## config.mk

```make
export PLATFORM = ihp-sg13g2
export DESIGN_NAME = uart_tx_fifo_flat
export DESIGN_NICKNAME = d
export VERILOG_FILES = /design/src/rtl/uart_pkg.sv /design/src/rtl/uart_tx_fifo_if.sv /design/src/rtl/sync_fifo.sv /design/src/rtl/uart_tx_fifo.sv /design/src/flat_wrapper.sv
export SDC_FILE = /design/constraint.sdc
export NUM_CORES = 1
export LEC_CHECK = 0
export CAP_MARGIN = 20
export CORE_UTILIZATION = 60
export DETAILED_ROUTE_END_ITERATION = 16
export DONT_BUFFER_PORTS = 1
export PLACE_DENSITY_LB_ADDON = 0.05
export RECOVER_POWER = 100
export SKIP_LAST_GASP = 1
export SLEW_MARGIN = 20
export SYNTH_ARGS = -nofsm -noshare
export SYNTH_HDL_FRONTEND = slang
export SYNTH_SLANG_ARGS = --single-unit
export TNS_END_PERCENT = 1
```

## constraint.sdc

```tcl
create_clock -name clk -period 2.4 [get_ports clk]
set_input_delay 0 -clock clk [delete_from_list [all_inputs] [get_ports clk]]
set_output_delay 0 -clock clk [all_outputs]
set_load 0.005 [all_outputs]
```

## src/rtl/uart_pkg.sv

```systemverilog
// Shared UART definitions: FSM state encoding, frame length and baud divider helper.
package uart_pkg;

    typedef enum logic [1:0] {
        IDLE  = 2'd0,
        START = 2'd1,
        DATA  = 2'd2,
        STOP  = 2'd3
    } uart_state_t;

    // start bit + 8 data bits + stop bit
    localparam int FRAME_BITS = 10;

    // Clock cycles per serial bit (integer divide, truncating).
    function automatic int clks_per_bit(input int clk_freq, input int baud);
        return clk_freq / baud;
    endfunction

endpackage

```

## src/rtl/uart_tx_fifo_if.sv

```systemverilog
// Byte push handshake into the UART transmitter: producer drives data/valid, UART answers ready.
interface uart_tx_fifo_if;
    logic [7:0] data;
    logic       valid;
    logic       ready;

    modport master (output data, output valid, input ready);
    modport slave  (input data, input valid, output ready);
endinterface

```

## src/rtl/sync_fifo.sv

```systemverilog
// Small synchronous FIFO; head entry is visible on rdata while not empty.
module sync_fifo #(
    parameter int WIDTH = 8,
    parameter int DEPTH = 4
) (
    input  logic                       clk,
    input  logic                       rst_n,
    input  logic                       push,
    input  logic                       pop,
    input  logic [WIDTH-1:0]           wdata,
    output logic [WIDTH-1:0]           rdata,
    output logic                       full,
    output logic                       empty,
    output logic [$clog2(DEPTH):0]     count
);
    localparam int AW = $clog2(DEPTH);
    localparam int CW = AW + 1;

    logic [WIDTH-1:0] mem_q [DEPTH];
    logic [AW-1:0]    wr_ptr_q;
    logic [AW-1:0]    rd_ptr_q;
    logic [CW-1:0]    count_q;
    logic             do_push_s;
    logic             do_pop_s;

    // Overflow and underflow requests are dropped here as well as at the caller.
    assign do_push_s = push && !full;
    assign do_pop_s  = pop && !empty;

    assign full  = (count_q == CW'(DEPTH));
    assign empty = (count_q == {CW{1'b0}});
    assign count = count_q;
    assign rdata = mem_q[rd_ptr_q];

    // Pointer and occupancy tracking; pointers wrap naturally since DEPTH is a power of two.
    always_ff @(posedge clk or negedge rst_n) begin
        if (!rst_n) begin
            wr_ptr_q <= {AW{1'b0}};
            rd_ptr_q <= {AW{1'b0}};
            count_q  <= {CW{1'b0}};
        end else begin
            if (do_push_s) begin
                wr_ptr_q <= wr_ptr_q + AW'(1);
            end
            if (do_pop_s) begin
                rd_ptr_q <= rd_ptr_q + AW'(1);
            end
            if (do_push_s && !do_pop_s) begin
                count_q <= count_q + CW'(1);
            end else if (do_pop_s && !do_push_s) begin
                count_q <= count_q - CW'(1);
            end
        end
    end

    // Storage array; cleared on reset so no stale byte is ever observable.
    always_ff @(posedge clk or negedge rst_n) begin
        if (!rst_n) begin
            for (int i = 0; i < DEPTH; i++) begin
                mem_q[i] <= {WIDTH{1'b0}};
            end
        end else if (do_push_s) begin
            mem_q[wr_ptr_q] <= wdata;
        end
    end

endmodule

```

## src/rtl/uart_tx_fifo.sv

```systemverilog
// 8N1 UART transmitter with a byte FIFO in front; frames are sent back-to-back while data is queued.
module uart_tx_fifo
    import uart_pkg::*;
#(
    parameter int CLK_FREQ   = 50_000_000,
    parameter int BAUD       = 115_200,
    parameter int FIFO_DEPTH = 4
) (
    input  logic              clk,
    input  logic              rst_n,
    uart_tx_fifo_if.slave     bus,
    output logic              tx,
    output logic              busy
);
    localparam int CLKS_PER_BIT = clks_per_bit(CLK_FREQ, BAUD);
    localparam int CNT_W        = $clog2(CLKS_PER_BIT);
    localparam int FCW          = $clog2(FIFO_DEPTH) + 1;

    generate
        if (CLKS_PER_BIT < 2) begin : g_bad_baud
            $error("uart_tx_fifo: CLKS_PER_BIT must be >= 2");
        end
        if ((FIFO_DEPTH < 2) || ((FIFO_DEPTH & (FIFO_DEPTH - 1)) != 0)) begin : g_bad_depth
            $error("uart_tx_fifo: FIFO_DEPTH must be a power of two >= 2");
        end
    endgenerate

    uart_state_t      state_q, state_d;
    logic [CNT_W-1:0] baud_q, baud_d;
    logic [2:0]       bit_q, bit_d;
    logic [7:0]       shift_q, shift_d;
    logic             tx_q, tx_d;

    logic             push_s;
    logic             pop_s;
    logic             baud_last_s;
    logic [7:0]       fifo_rdata_s;
    logic             fifo_full_s;
    logic             fifo_empty_s;
    logic [FCW-1:0]   fifo_count_s;

    assign push_s      = bus.valid && bus.ready;
    assign bus.ready   = !fifo_full_s;
    assign baud_last_s = (baud_q == CNT_W'(CLKS_PER_BIT - 1));
    assign busy        = (state_q != IDLE) || (fifo_count_s != {FCW{1'b0}});
    assign tx          = tx_q;

    sync_fifo #(
        .WIDTH (8),
        .DEPTH (FIFO_DEPTH)
    ) u_fifo (
        .clk   (clk),
        .rst_n (rst_n),
        .push  (push_s),
        .pop   (pop_s),
        .wdata (bus.data),
        .rdata (fifo_rdata_s),
        .full  (fifo_full_s),
        .empty (fifo_empty_s),
        .count (fifo_count_s)
    );

    // FSM state register.
    always_ff @(posedge clk or negedge rst_n) begin
        if (!rst_n) begin
            state_q <= IDLE;
        end else begin
            state_q <= state_d;
        end
    end

    // Next-state logic; a pop is issued whenever a new frame is launched.
    always_comb begin
        state_d = state_q;
        pop_s   = 1'b0;
        case (state_q)
            IDLE: begin
                if (!fifo_empty_s) begin
                    pop_s   = 1'b1;
                    state_d = START;
                end else begin
                    state_d = IDLE;
                end
            end
            START: begin
                if (baud_last_s) begin
                    state_d = DATA;
                end else begin
                    state_d = START;
                end
            end
            DATA: begin
                if (baud_last_s && (bit_q == 3'd7)) begin
                    state_d = STOP;
                end else begin
                    state_d = DATA;
                end
            end
            STOP: begin
                if (baud_last_s && !fifo_empty_s) begin
                    pop_s   = 1'b1;
                    state_d = START;
                end else if (baud_last_s) begin
                    state_d = IDLE;
                end else begin
                    state_d = STOP;
                end
            end
            default: begin
                state_d = IDLE;
            end
        endcase
    end

    // Baud counter, bit index and shift register next values.
    always_comb begin
        baud_d  = baud_q;
        bit_d   = bit_q;
        shift_d = shift_q;
        if ((state_q == IDLE) || baud_last_s) begin
            baud_d = {CNT_W{1'b0}};
        end else begin
            baud_d = baud_q + CNT_W'(1);
        end
        if (state_q != DATA) begin
            bit_d = 3'd0;
        end else if (baud_last_s) begin
            bit_d = bit_q + 3'd1;
        end else begin
            bit_d = bit_q;
        end
        if (pop_s) begin
            shift_d = fifo_rdata_s;
        end else if ((state_q == DATA) && baud_last_s) begin
            shift_d = {1'b0, shift_q[7:1]};
        end else begin
            shift_d = shift_q;
        end
    end

    // Datapath registers.
    always_ff @(posedge clk or negedge rst_n) begin
        if (!rst_n) begin
            baud_q  <= {CNT_W{1'b0}};
            bit_q   <= 3'd0;
            shift_q <= 8'd0;
        end else begin
            baud_q  <= baud_d;
            bit_q   <= bit_d;
            shift_q <= shift_d;
        end
    end

    // Line level for the current state; registered below so tx lags the state by one cycle.
    always_comb begin
        tx_d = 1'b1;
        case (state_q)
            IDLE:    tx_d = 1'b1;
            START:   tx_d = 1'b0;
            DATA:    tx_d = shift_q[0];
            STOP:    tx_d = 1'b1;
            default: tx_d = 1'b1;
        endcase
    end

    // Registered serial output, idle high.
    always_ff @(posedge clk or negedge rst_n) begin
        if (!rst_n) begin
            tx_q <= 1'b1;
        end else begin
            tx_q <= tx_d;
        end
    end

endmodule

```

## src/flat_wrapper.sv

```systemverilog
// flat-port wrapper written by rule: the top's interface ports become plain ports
module uart_tx_fifo_flat import uart_pkg::*;
#(
    parameter int CLK_FREQ   = 50_000_000,
    parameter int BAUD       = 115_200,
    parameter int FIFO_DEPTH = 4
)
  (clk, rst_n, tx, busy, bus_data, bus_valid, bus_ready);
  uart_tx_fifo_if bus_i ();
  input  logic clk;
  input  logic rst_n;
  output logic tx;
  output logic busy;
  input wire logic [$bits(bus_i.data)-1:0] bus_data;
  input wire logic [$bits(bus_i.valid)-1:0] bus_valid;
  output wire logic [$bits(bus_i.ready)-1:0] bus_ready;
  assign bus_i.data = bus_data;
  assign bus_i.valid = bus_valid;
  assign bus_ready = bus_i.ready;
  uart_tx_fifo #(.CLK_FREQ(CLK_FREQ), .BAUD(BAUD), .FIFO_DEPTH(FIFO_DEPTH)) u_core (.clk(clk), .rst_n(rst_n), .bus(bus_i), .tx(tx), .busy(busy));
endmodule
```

==> results of run 1 <==
## logic make-up after synthesis
logic type	Yosys count	synth area share [%]
and+or+nand+nor	65	10.55
DFF	62	57.13
muxes	56	22.12
buffers and inverters	18	2.799
xor gates and xnor gates	16	4.369
AOI/OAI and AO/OA	15	3.036
## metal layers
layer	up-vias	track usage [%]	part of all wire, %	routed length (µm)
Metal1	936	-	-	-
Metal5	-	0	0	0
Metal4	0	0.1724	1.4	105
Metal3	14	11.53	47	3594
Metal2	810	16.17	52	3969
## registers in the layout, indices dropped and copies added (netlist names)
signal,count
u_core.baud_q,9
u_core.bit_q,3
u_core.shift_q,8
u_core.state_q,2
u_core.tx,1
u_core.u_fifo.count,3
u_core.u_fifo.mem_q,32
u_core.u_fifo.rd_ptr_q,2
u_core.u_fifo.wr_ptr_q,2
## final timing paths
path	depth (start not counted)	endpoint	slack (ps)
max	6	u_core.u_fifo.mem_q[25]	730
min	2	u_core.u_fifo.mem_q[31]	220
max reg2reg	6	u_core.u_fifo.mem_q[25]	730
min reg2reg	1	u_core.tx	290
max in group asynchronous	5	u_core.shift_q[6]	1410
min in group asynchronous	3	u_core.u_fifo.rd_ptr_q[0]	440
## power by group through the flow
stage,Clock [W],Combinational (W),Sequential [W]
3_3_place_gp,0,0.000789,0.00222
5_1_grt,0.000841,0.000929,0.00226
3_5_place_dp,0,0.000813,0.00223
6_report,0.000781,0.000847,0.00222
2_1_floorplan,0,0.000727,0.00215
4_1_cts,0.000794,0.000851,0.00223
## cells in the final DEF, fill, tap and decap left out, drive strengths merged
cell / n
a21o: 3
a21oi: 5
a22oi: 2
and2: 5
buf: 33
dfrbpq: 62
dlygate4sd3: 10
inv: 10
mux2: 48
mux4: 8
nand2: 10
nand2b: 6
nand3: 7
nand3b: 1
nand4: 3
nor2: 21
nor2b: 4
nor3: 2
nor4: 2
o21ai: 5
or2: 4
xnor2: 10
xor2: 6
## through the flow
stage	total power [W]	util, %	instance area [µm²]
final	0.003853	69.23	5879
after global routing	0.004032	69.23	5879
after CTS	0.003877	68.46	5813
after detailed placement	0.003047	61.79	5247
after global placement	0.003013	61.79	5247
after floorplan	0.002881	-	5316
## layout make-up
| type | count | area [µm²] | area share (%) |
|---|---|---|---|
| Clock buffer | 17 | 391.9 | 6.667 |
| Clock inverter | 2 | 10.89 | 0.1852 |
| Inverter | 8 | 43.55 | 0.7407 |
| Multi-Input combinational cell | 152 | 2116 | 35.99 |
| Sequential cell | 62 | 3037 | 51.67 |
| Timing Repair Buffer | 26 | 279.4 | 4.753 |
## repair_timing
action / 4_1_cts / 5_1_grt
hold endpoints to repair: 99 / 0
hold buffers: 10 / 0
endpoints found under the setup margin: 0 / 0
==> impl_metrics.env, run 1 <==
export IMPL_synth_distinct_cells=28
export IMPL_io_buffers=0
export IMPL_ctsResizeCount=0
export IMPL_drtPass1Iterations=4
export IMPL_netlist_top_cells_count="62 x dfrbpq_1, 48 x mux2_1, 20 x nor2_1"
export IMPL_grt_max_degree=63
export IMPL_place_ws_ps=867.7
export IMPL_swShare_pct=20.58
export IMPL_hp_class="in2reg"
export IMPL_wirelength_mm=7.668
export IMPL_die_w_um=129.1
export IMPL_path_cells="buf_1, nor2_1, a21oi_1, nand2b_1, nor2_1, mux2_1"
export IMPL_crit_top_cell="nor2_1"
export IMPL_final_hold_violation_count=0
export IMPL_r2r_start="u_core.u_fifo.count[0]"
export IMPL_peakVddDrop_mv=4.291
export IMPL_drive_gt1_share_pct=6.742
export IMPL_power_density_nw_per_um2=655.4
export IMPL_ys_seq_area_share_pct=57.13
export IMPL_cts_max_level=4
export IMPL_crit_required_ps=2610
export IMPL_drc=0
export IMPL_gp_congestion=0.4616
export IMPL_grt_pass1_wl_mm=12.06
export IMPL_post_place_cells=227
export IMPL_antenna_found_initial=0
export IMPL_fin_crit_sh_pct=69.41
export IMPL_layout_setup_ws_ps=734.2
export IMPL_io_pins=14
export IMPL_slowest_stage="nor2_1"
export IMPL_synth_area_um2=5316
export IMPL_crit_arrival_ps=1880
export IMPL_grt_pass1_vias=1922
export IMPL_startpoint="u_core.u_fifo.count[0]"
export IMPL_cp_max_fo=8
export IMPL_vias_per_cell=6.592
export IMPL_max_slew_margin_pct=74.75
export IMPL_fin_cells=267
export IMPL_p_int_w=0.003060
export IMPL_cts_buffer_depth=2
export IMPL_critPathLaunchType="flip-flop"
export IMPL_yosysTopAreaCell="dfrbpq_1"
export IMPL_fp_row_count=24
export IMPL_fmax_mhz=600.3
export IMPL_clk_pin_slew_ps=30
export IMPL_synth_top_area_share_pct=57.13
export IMPL_wl_per_cell_um=28.72
export IMPL_grt_remaining_overflow=0
export IMPL_cts_tree="done"
export IMPL_antenna_left=0
export IMPL_yosys_top_cells_area="dfrbpq_1 57%, mux2_1 16%, mux4_1 5.7%"
export IMPL_nFillCells=358
export IMPL_seqPwrFrac_pct=57.7
export IMPL_syn2layout_area_growth_pct=10.58
export IMPL_maxCapViolCount=0
export IMPL_cts_sinks=62
export IMPL_violations="fanout limit"
export IMPL_finalCriticalPeriod_ps=1666
export IMPL_crit_buf_inv=1
export IMPL_ys_ff_latch=62
export IMPL_power_switching_w=0.0007927
export IMPL_p_leak_nw=208.7
export IMPL_drt_iter0_drc=77
export IMPL_cts_made_buffers=17
export IMPL_synthMostInstantiatedCell="dfrbpq_1"
export IMPL_die_area_um2=16670
export IMPL_clockRootBuffer="buf_4"
export IMPL_die_h_um=129.1
export IMPL_setup_violations_final=0
export IMPL_netlist_instances=232
export IMPL_synth_flop_cell="dfrbpq_1"
export IMPL_hold_start="bus_data[7]"
export IMPL_critical_path_max_stage_delay_ps=490
export IMPL_via_count=1760
export IMPL_path_class="reg2reg"
export IMPL_nWellTaps=0
export IMPL_core_um2=8491
export IMPL_place_hpwl_mm=4.828
export IMPL_p_comb_share_pct=22.0
export IMPL_outcome="finished, violations left"
export IMPL_initial_core_util_pct=62.61
export IMPL_synthesis_nets=243
export IMPL_drv_fanout=1
export IMPL_cpLargestDelayFamily="simple AND/OR/NAND/NOR gates"
export IMPL_ys_warn_count=1
export IMPL_clkPwrFrac_pct=20.3
export IMPL_finalClockSkew_ps=3.998
export IMPL_slew_viol_final=0
export IMPL_postCtsSetupRepairBufs=0
export IMPL_clk_latency_ps=330
export IMPL_track_usage_pct=6.836
export IMPL_rsz0062_at_grt="false"
export IMPL_syn_area_per_cell_um2=22.91
export IMPL_fin_setup_tns_ps=0
export IMPL_fin_nets=278
export IMPL_end_kind="flip-flop"
export IMPL_max_slew_worst_pin_slew_ps=633.1
export IMPL_hold_slack_ps=216.9
export IMPL_diodes=0
No activity file was read; power rests on OpenSTA's default activity.
==> run 2, diff against run 1 <==
--- a/config.mk
+++ b/config.mk
@@ -5,6 +5,7 @@
 export SDC_FILE = /design/constraint.sdc
 export NUM_CORES = 1
 export LEC_CHECK = 0
+export ABC_AREA = 1
 export CAP_MARGIN = 20
 export CORE_UTILIZATION = 60
 export DETAILED_ROUTE_END_ITERATION = 16
==> constraint.sdc (replaced) <==
create_clock -name clk -period 1.75 [get_ports clk]
set_input_delay 0 -clock clk [delete_from_list [all_inputs] [get_ports clk]]
set_output_delay 0 -clock clk [all_outputs]
set_load 0.005 [all_outputs]
==> run 2 against run 1 <==
- the run still ends with fanout limit unresolved
- total power increased by 9.6%
- register-to-register slack got worse by 340 ps
- worst hold slack got worse by 8.8 ps
- count of clock-buffer cells in the layout unchanged
- cell area increased by 0.25%
- utilization increased by 0.17 points
- sequential share of layout area decreased by 0.13 points
- cell count increased by 40%
- combinational power decreased by 33%
- non-clock buffer count increased by 9
- via count increased by 28%
- critical path type unchanged
==> impl_metrics.env, run 2 <==
export IMPL_peakVddDrop_mv=6.003
export IMPL_io_pins=14
export IMPL_drc=0
export IMPL_die_w_um=129.0
export IMPL_diodes=0
export IMPL_cts_tree="done"
export IMPL_setup_violations_final=0
export IMPL_place_ws_ps=529.9
export IMPL_hold_depth=3
export IMPL_io_buffers=0
export IMPL_outcome="finished, violations left"
export IMPL_wl_per_cell_um=22.12
export IMPL_max_slew_worst_pin_slew_ps=241.1
export IMPL_swShare_pct=20.47
export IMPL_violations="fanout limit"
export IMPL_slew_viol_final=0
export IMPL_syn_area_per_cell_um2=16.01
export IMPL_syn2layout_area_growth_pct=11.23
export IMPL_drv_fanout=1
export IMPL_final_cell_mix="66 x nand2_1, 62 x dfrbpq_1, 58 x o21ai_1"
export IMPL_cts_max_level=4
export IMPL_grt_remaining_overflow=0
export IMPL_rsz0062_at_grt="false"
export IMPL_synthMostInstantiatedCell="dfrbpq_1"
export IMPL_netlist_top_cells_count="62 x dfrbpq_1, 60 x nand2_1, 58 x o21ai_1"
export IMPL_path_class="reg2reg"
export IMPL_layout_top_registers="u_core.u_fifo.mem_q (32), u_core.baud_q (9), u_core.shift_q (8)"
export IMPL_power_switching_w=0.0008638
export IMPL_vias_per_cell=6.038
export IMPL_crit_required_ps=1950
export IMPL_synth_flop_cell="dfrbpq_1"
export IMPL_cts_made_buffers=17
export IMPL_post_place_cells=334
export IMPL_maxCapViolCount=0
export IMPL_finalCriticalPeriod_ps=1359
export IMPL_die_area_um2=16630
export IMPL_max_slew_margin_pct=90.38
export IMPL_antenna_found_initial=0
export IMPL_critPathLaunchType="flip-flop"
export IMPL_synth_distinct_cells=25
export IMPL_final_common_cell="nand2_1"
export IMPL_clk_latency_ps=330
export IMPL_fin_nets=384
export IMPL_synth_area_um2=5298
export IMPL_fin_crit_sh_pct=77.68
export IMPL_netlist_instances=331
export IMPL_p_int_w=0.003357
export IMPL_initial_core_util_pct=62.39
export IMPL_fin_setup_tns_ps=0
export IMPL_reg2regPathDepth=8
export IMPL_grt_max_degree=63
export IMPL_die_h_um=129.0
export IMPL_ys_ff_latch=62
export IMPL_layout_setup_ws_ps=390.7
export IMPL_drt_iter0_drc=156
export IMPL_p_comb_share_pct=13.5
export IMPL_ys_warn_count=1
export IMPL_crit_arrival_ps=1560
export IMPL_gp_congestion=0.4573
export IMPL_end_kind="flip-flop"
export IMPL_synthesis_nets=342
export IMPL_nWellTaps=0
export IMPL_fp_row_count=24
export IMPL_fmax_mhz=735.7
export IMPL_core_um2=8491
export IMPL_place_hpwl_mm=5.542
export IMPL_cts_buffer_depth=2
export IMPL_synth_top_area_share_pct=57.33
export IMPL_final_hold_violation_count=0
export IMPL_p_leak_nw=198.2
export IMPL_clkPwrFrac_pct=25.5
export IMPL_top_register="u_core.u_fifo.mem_q"
export IMPL_ctsResizeCount=0
export IMPL_power_density_nw_per_um2=716.2
export IMPL_yosysTopAreaCell="dfrbpq_1"
export IMPL_ys_seq_area_share_pct=57.33
export IMPL_drive_gt1_share_pct=6.702
export IMPL_fin_cells=373
export IMPL_grt_pass1_vias=2228
export IMPL_drtPass1Iterations=4
export IMPL_wirelength_mm=8.250
export IMPL_seqPwrFrac_pct=61.0
export IMPL_via_count=2252
export IMPL_largest_register_ffs=32
export IMPL_cts_sinks=62
export IMPL_clk_pin_slew_ps=30
export IMPL_finalClockSkew_ps=1.795
export IMPL_yosys_top_cells_area="dfrbpq_1 57%, o21ai_1 9.9%, nand2_1 8.2%"
export IMPL_power_total_w=0.004221
export IMPL_grt_pass1_wl_mm=13.07
export IMPL_clockRootBuffer="buf_4"
export IMPL_antenna_left=0
export IMPL_track_usage_pct=7.313
export IMPL_hp_class="in2reg"
export IMPL_cp_max_fo=8
[run 2: critical path, stage by stage, from the launching register on]
cell and delay [ps]:
dfrbpq_1 200, nor2_1 170, nand2_1 150, nand2_1 120
nor2_1 90, nand2_1 130, buf_1 220, nand2_1 100
o21ai_1 50
[run 2: area by class of cell]
type	instances	area, µm²
clock buffers	17	391.9
clock inverters	2	10.89
fillers	398	2598
inverters	45	252.2
multi-input cells	212	1856
flip-flops and latches	62	3037
repair buffers	35	344.7
[run 2: cell families (layout without fill, tap and decap cells)]
| logic type | after synthesis | in the layout | synth area share, % |
|---|---|---|---|
| AOI/OAI and AO/OA | 90 | 90 | 15.68 |
| xor gates and xnor gates | 8 | 8 | 2.192 |
| buffers and inverters | 57 | 99 | 6.884 |
| DFF | 62 | 62 | 57.33 |
| muxes | 1 | 1 | 0.3425 |
| and+or+nand+nor | 113 | 113 | 17.57 |
[run 2: per-stage QoR]
stage          utilization, %  hold slack (ps)  instance area [µm²]
6_report                69.40            208.0                 5893
5_1_grt                 69.40            201.0                 5893
4_1_cts                 69.04            196.4                 5862
3_5_place_dp            62.37            121.0                 5296
3_3_place_gp            62.37            121.2                 5296
2_1_floorplan               -            97.01                 5298
[run 2: power by group through the flow]
stage	clock, W	combinational (W)	sequential [W]
detailed placement	0	0.000537	0.00260
finish	0.00108	0.000569	0.00258
global placement	0	0.000515	0.00260
global route	0.00115	0.000648	0.00260
floorplan	0	0.000426	0.00256
CTS	0.00109	0.000574	0.00259
[run 2: worst paths after layout]
| path | startpoint | end | slack, ps |
|---|---|---|---|
| max | u_core.u_fifo.count[0] | u_core.u_fifo.mem_q[0] | 390 |
| min | bus_data[3] | u_core.u_fifo.mem_q[11] | 210 |
| max reg2reg | u_core.u_fifo.count[0] | u_core.u_fifo.mem_q[0] | 390 |
| min reg2reg | u_core.shift_q[0] | u_core.tx | 290 |
| max in group asynchronous | rst_n | u_core.u_fifo.mem_q[28] | 700 |
| min in group asynchronous | rst_n | u_core.u_fifo.mem_q[7] | 470 |
[run 2: metal layers]
metal,global-route usage [%],up-vias,routed length (µm)
Metal1,-,1207,-
Metal2,19.22,1026,4595
Metal3,11.00,19,3579
Metal4,0,0,75
Metal5,0,-,0
[run 2: timing repair]
action | CTS | global route
setup buffers | 0 | 0
endpoints found under the hold margin | 99 | 0
hold buffers | 10 | 0
==> run 3, diff against run 2 <==
==> constraint.sdc (replaced) <==
create_clock -name clk -period 1.4 [get_ports clk]
set_input_delay 0 -clock clk [delete_from_list [all_inputs] [get_ports clk]]
set_output_delay 0 -clock clk [all_outputs]
set_load 0.005 [all_outputs]
==> run 3 against run 2 <==
- the flow still finishes with violations (fanout limit)
- fmax rose by 9.7%
- worst setup slack got worse by 230 ps
- sequential power rose by 25%
- total power is 25% higher
- cell count down 1.3%
- flip-flop and latch count unchanged
- critical path type unchanged
- largest power group unchanged
==> impl_metrics.env, run 3 (same netlist as run 2, synthesis figures left out) <==
export IMPL_r2r_start="u_core.u_fifo.count[0]"
export IMPL_swShare_pct=20.63
export IMPL_via_count=2256
export IMPL_worstHoldEndpoint="u_core.u_fifo.mem_q[31]"
export IMPL_drv_fanout=2
export IMPL_antenna_left=0
export IMPL_critPathLaunchType="flip-flop"
export IMPL_power_switching_w=0.001092
export IMPL_drc=0
export IMPL_die_w_um=129.0
export IMPL_grt_busiest_layer="Metal2"
export IMPL_largest_register_ffs=32
export IMPL_worstReg2RegEnd="u_core.u_fifo.mem_q[0]"
export IMPL_maxCapViolCount=0
export IMPL_p_int_w=0.004202
export IMPL_crit_required_ps=1600
export IMPL_reg2regPathDepth=7
export IMPL_vias_per_cell=6.130
export IMPL_drtPass1Iterations=4
export IMPL_nWellTaps=0
export IMPL_grt_remaining_overflow=0
export IMPL_fmax_mhz=807.0
export IMPL_nFillCells=402
export IMPL_cts_buffer_depth=2
export IMPL_finalCriticalPeriod_ps=1239
export IMPL_fin_nets=379
export IMPL_max_slew_worst_pin_slew_ps=829.0
export IMPL_path_class="reg2reg"
export IMPL_setup_violations_final=0
export IMPL_seqPwrFrac_pct=61.1
export IMPL_antenna_found_initial=0
export IMPL_grt_pass1_vias=2243
export IMPL_cts_sinks=62
export IMPL_crit_arrival_ps=1440
export IMPL_hp_class="in2reg"
export IMPL_clkPwrFrac_pct=25.5
export IMPL_grtUsagemetal3_pct=11.02
export IMPL_die_h_um=129.0
export IMPL_outcome="finished, violations left"
export IMPL_hold_start="bus_data[7]"
export IMPL_drt_iter0_drc=207
export IMPL_die_area_um2=16630
export IMPL_drive_gt1_share_pct=8.696
export IMPL_place_hpwl_mm=5.659
export IMPL_final_cell_mix="63 x nand2_1, 62 x dfrbpq_1, 58 x o21ai_1"
export IMPL_p_leak_nw=200.2
export IMPL_cts_max_level=4
export IMPL_use_metal4_pct=0
export IMPL_reg2reg_slack_ps=160
export IMPL_wirelength_mm=8.140
export IMPL_top_register="u_core.u_fifo.mem_q"
export IMPL_initial_core_util_pct=62.39
export IMPL_postCtsSetupRepairBufs=0
export IMPL_finalClockSkew_ps=2.364
export IMPL_grt_max_degree=63
export IMPL_core_um2=8491
export IMPL_fin_crit_sh_pct=88.52
export IMPL_max_slew_margin_pct=66.94
export IMPL_fp_row_count=24
export IMPL_cts_tree="done"
export IMPL_cts_made_buffers=17
export IMPL_hold_depth=3
export IMPL_fin_setup_tns_ps=0
export IMPL_track_usage_pct=7.394
export IMPL_gp_congestion=0.4670
export IMPL_wl_per_cell_um=22.12
export IMPL_slew_viol_final=0
export IMPL_p_comb_share_pct=13.4
export IMPL_final_common_cell="nand2_1"
export IMPL_clk_pin_slew_ps=30
export IMPL_io_buffers=0
export IMPL_grt_pass1_wl_mm=13.26
export IMPL_diodes=0
export IMPL_syn2layout_area_growth_pct=10.92
export IMPL_peakVddDrop_mv=7.609
export IMPL_layout_top_registers="u_core.u_fifo.mem_q (32), u_core.baud_q (9), u_core.shift_q (8)"
export IMPL_clk_latency_ps=330
export IMPL_use_metal2_pct=19.56
export IMPL_power_density_nw_per_um2=900.9
export IMPL_cp_max_fo=8
export IMPL_final_util_pct=69.21
export IMPL_clockRootBuffer="buf_4"
export IMPL_final_hold_violation_count=0
export IMPL_io_pins=14
export IMPL_rsz0062_at_grt="false"
export IMPL_end_kind="flip-flop"
export IMPL_violations="fanout limit"
==> run 3: cell types whose count changed in the layout (fill, tap and decap cells not counted) <==
cell     delta
nor2b_2     +1
nand2_1     -3
nor2b_1     -1
buf_2       +3
nand2_2     +3
buf_1       -8
==> run 3: how the worst max path moves through the flow <==
stage,start,endpoint
global placement,u_core.u_fifo.count[0],u_core.u_fifo.mem_q[24]
detailed placement,u_core.u_fifo.count[0],u_core.u_fifo.mem_q[24]
finish,u_core.u_fifo.count[0],u_core.u_fifo.mem_q[0]
global route,u_core.baud_q[1],u_core.baud_q[8]
CTS,u_core.u_fifo.count[0],u_core.u_fifo.mem_q[24]
floorplan,u_core.baud_q[0],u_core.u_fifo.count[0]
==> run 3: per-layer routing <==
layer | vias to the layer above | share of wire, % | wire length (µm)
Metal1 | 1195 | - | -
Metal5 | - | 0 | 0
Metal2 | 1032 | 57 | 4606
Metal3 | 29 | 42 | 3396
Metal4 | 0 | 1.7 | 136
==> run 3: area by class of cell <==
class | instances | area [µm²] | area share [%]
Clock buffer | 17 | 391.9 | 6.669
Multi-Input combinational cell | 212 | 1871 | 31.83
Sequential cell | 62 | 3037 | 51.68
Clock inverter | 2 | 10.89 | 0.1852
Timing Repair Buffer | 30 | 313.9 | 5.341
Inverter | 45 | 252.2 | 4.291
==> run 3: critical path, cell delays in order (launching register included) <==
cell      delay [ps]
dfrbpq_1         210
nor2_2            80
nand2_1           80
nand2_2          100
nor2_1           190
nand2_2          170
buf_2            170
o21ai_1          100
==> run 3: what timing repair did <==
item | 4_1_cts | 5_1_grt
hold buffers | 9 | 2
endpoints found under the hold margin | 97 | 62
gates resized for setup | 0 | 0
==> run 3: power groups by stage <==
stage                     logic (W)  registers (W)  clock network [W]
final                      0.000710        0.00323            0.00135
after global routing       0.000805        0.00326            0.00145
after CTS                  0.000693        0.00323            0.00137
after detailed placement   0.000672        0.00325                  0
after global placement     0.000639        0.00325                  0
after floorplan            0.000533        0.00320                  0
==> run 3: stage by stage <==
step / hold slack, ps / total power (W) / area (µm²) / std cells / setup slack, ps
after floorplan: 97.01 / 0.003730 / 5298 / 331 / 359.6
after global placement: 119.9 / 0.003885 / 5329 / 338 / 174.6
after detailed placement: 121.8 / 0.003922 / 5329 / 338 / 124.7
after CTS: -222.9 / 0.005296 / 5879 / 366 / 118.4
after global routing: 201.2 / 0.005525 / 5877 / 368 / 22.18
final: 210.7 / 0.005294 / 5877 / 368 / 160.8
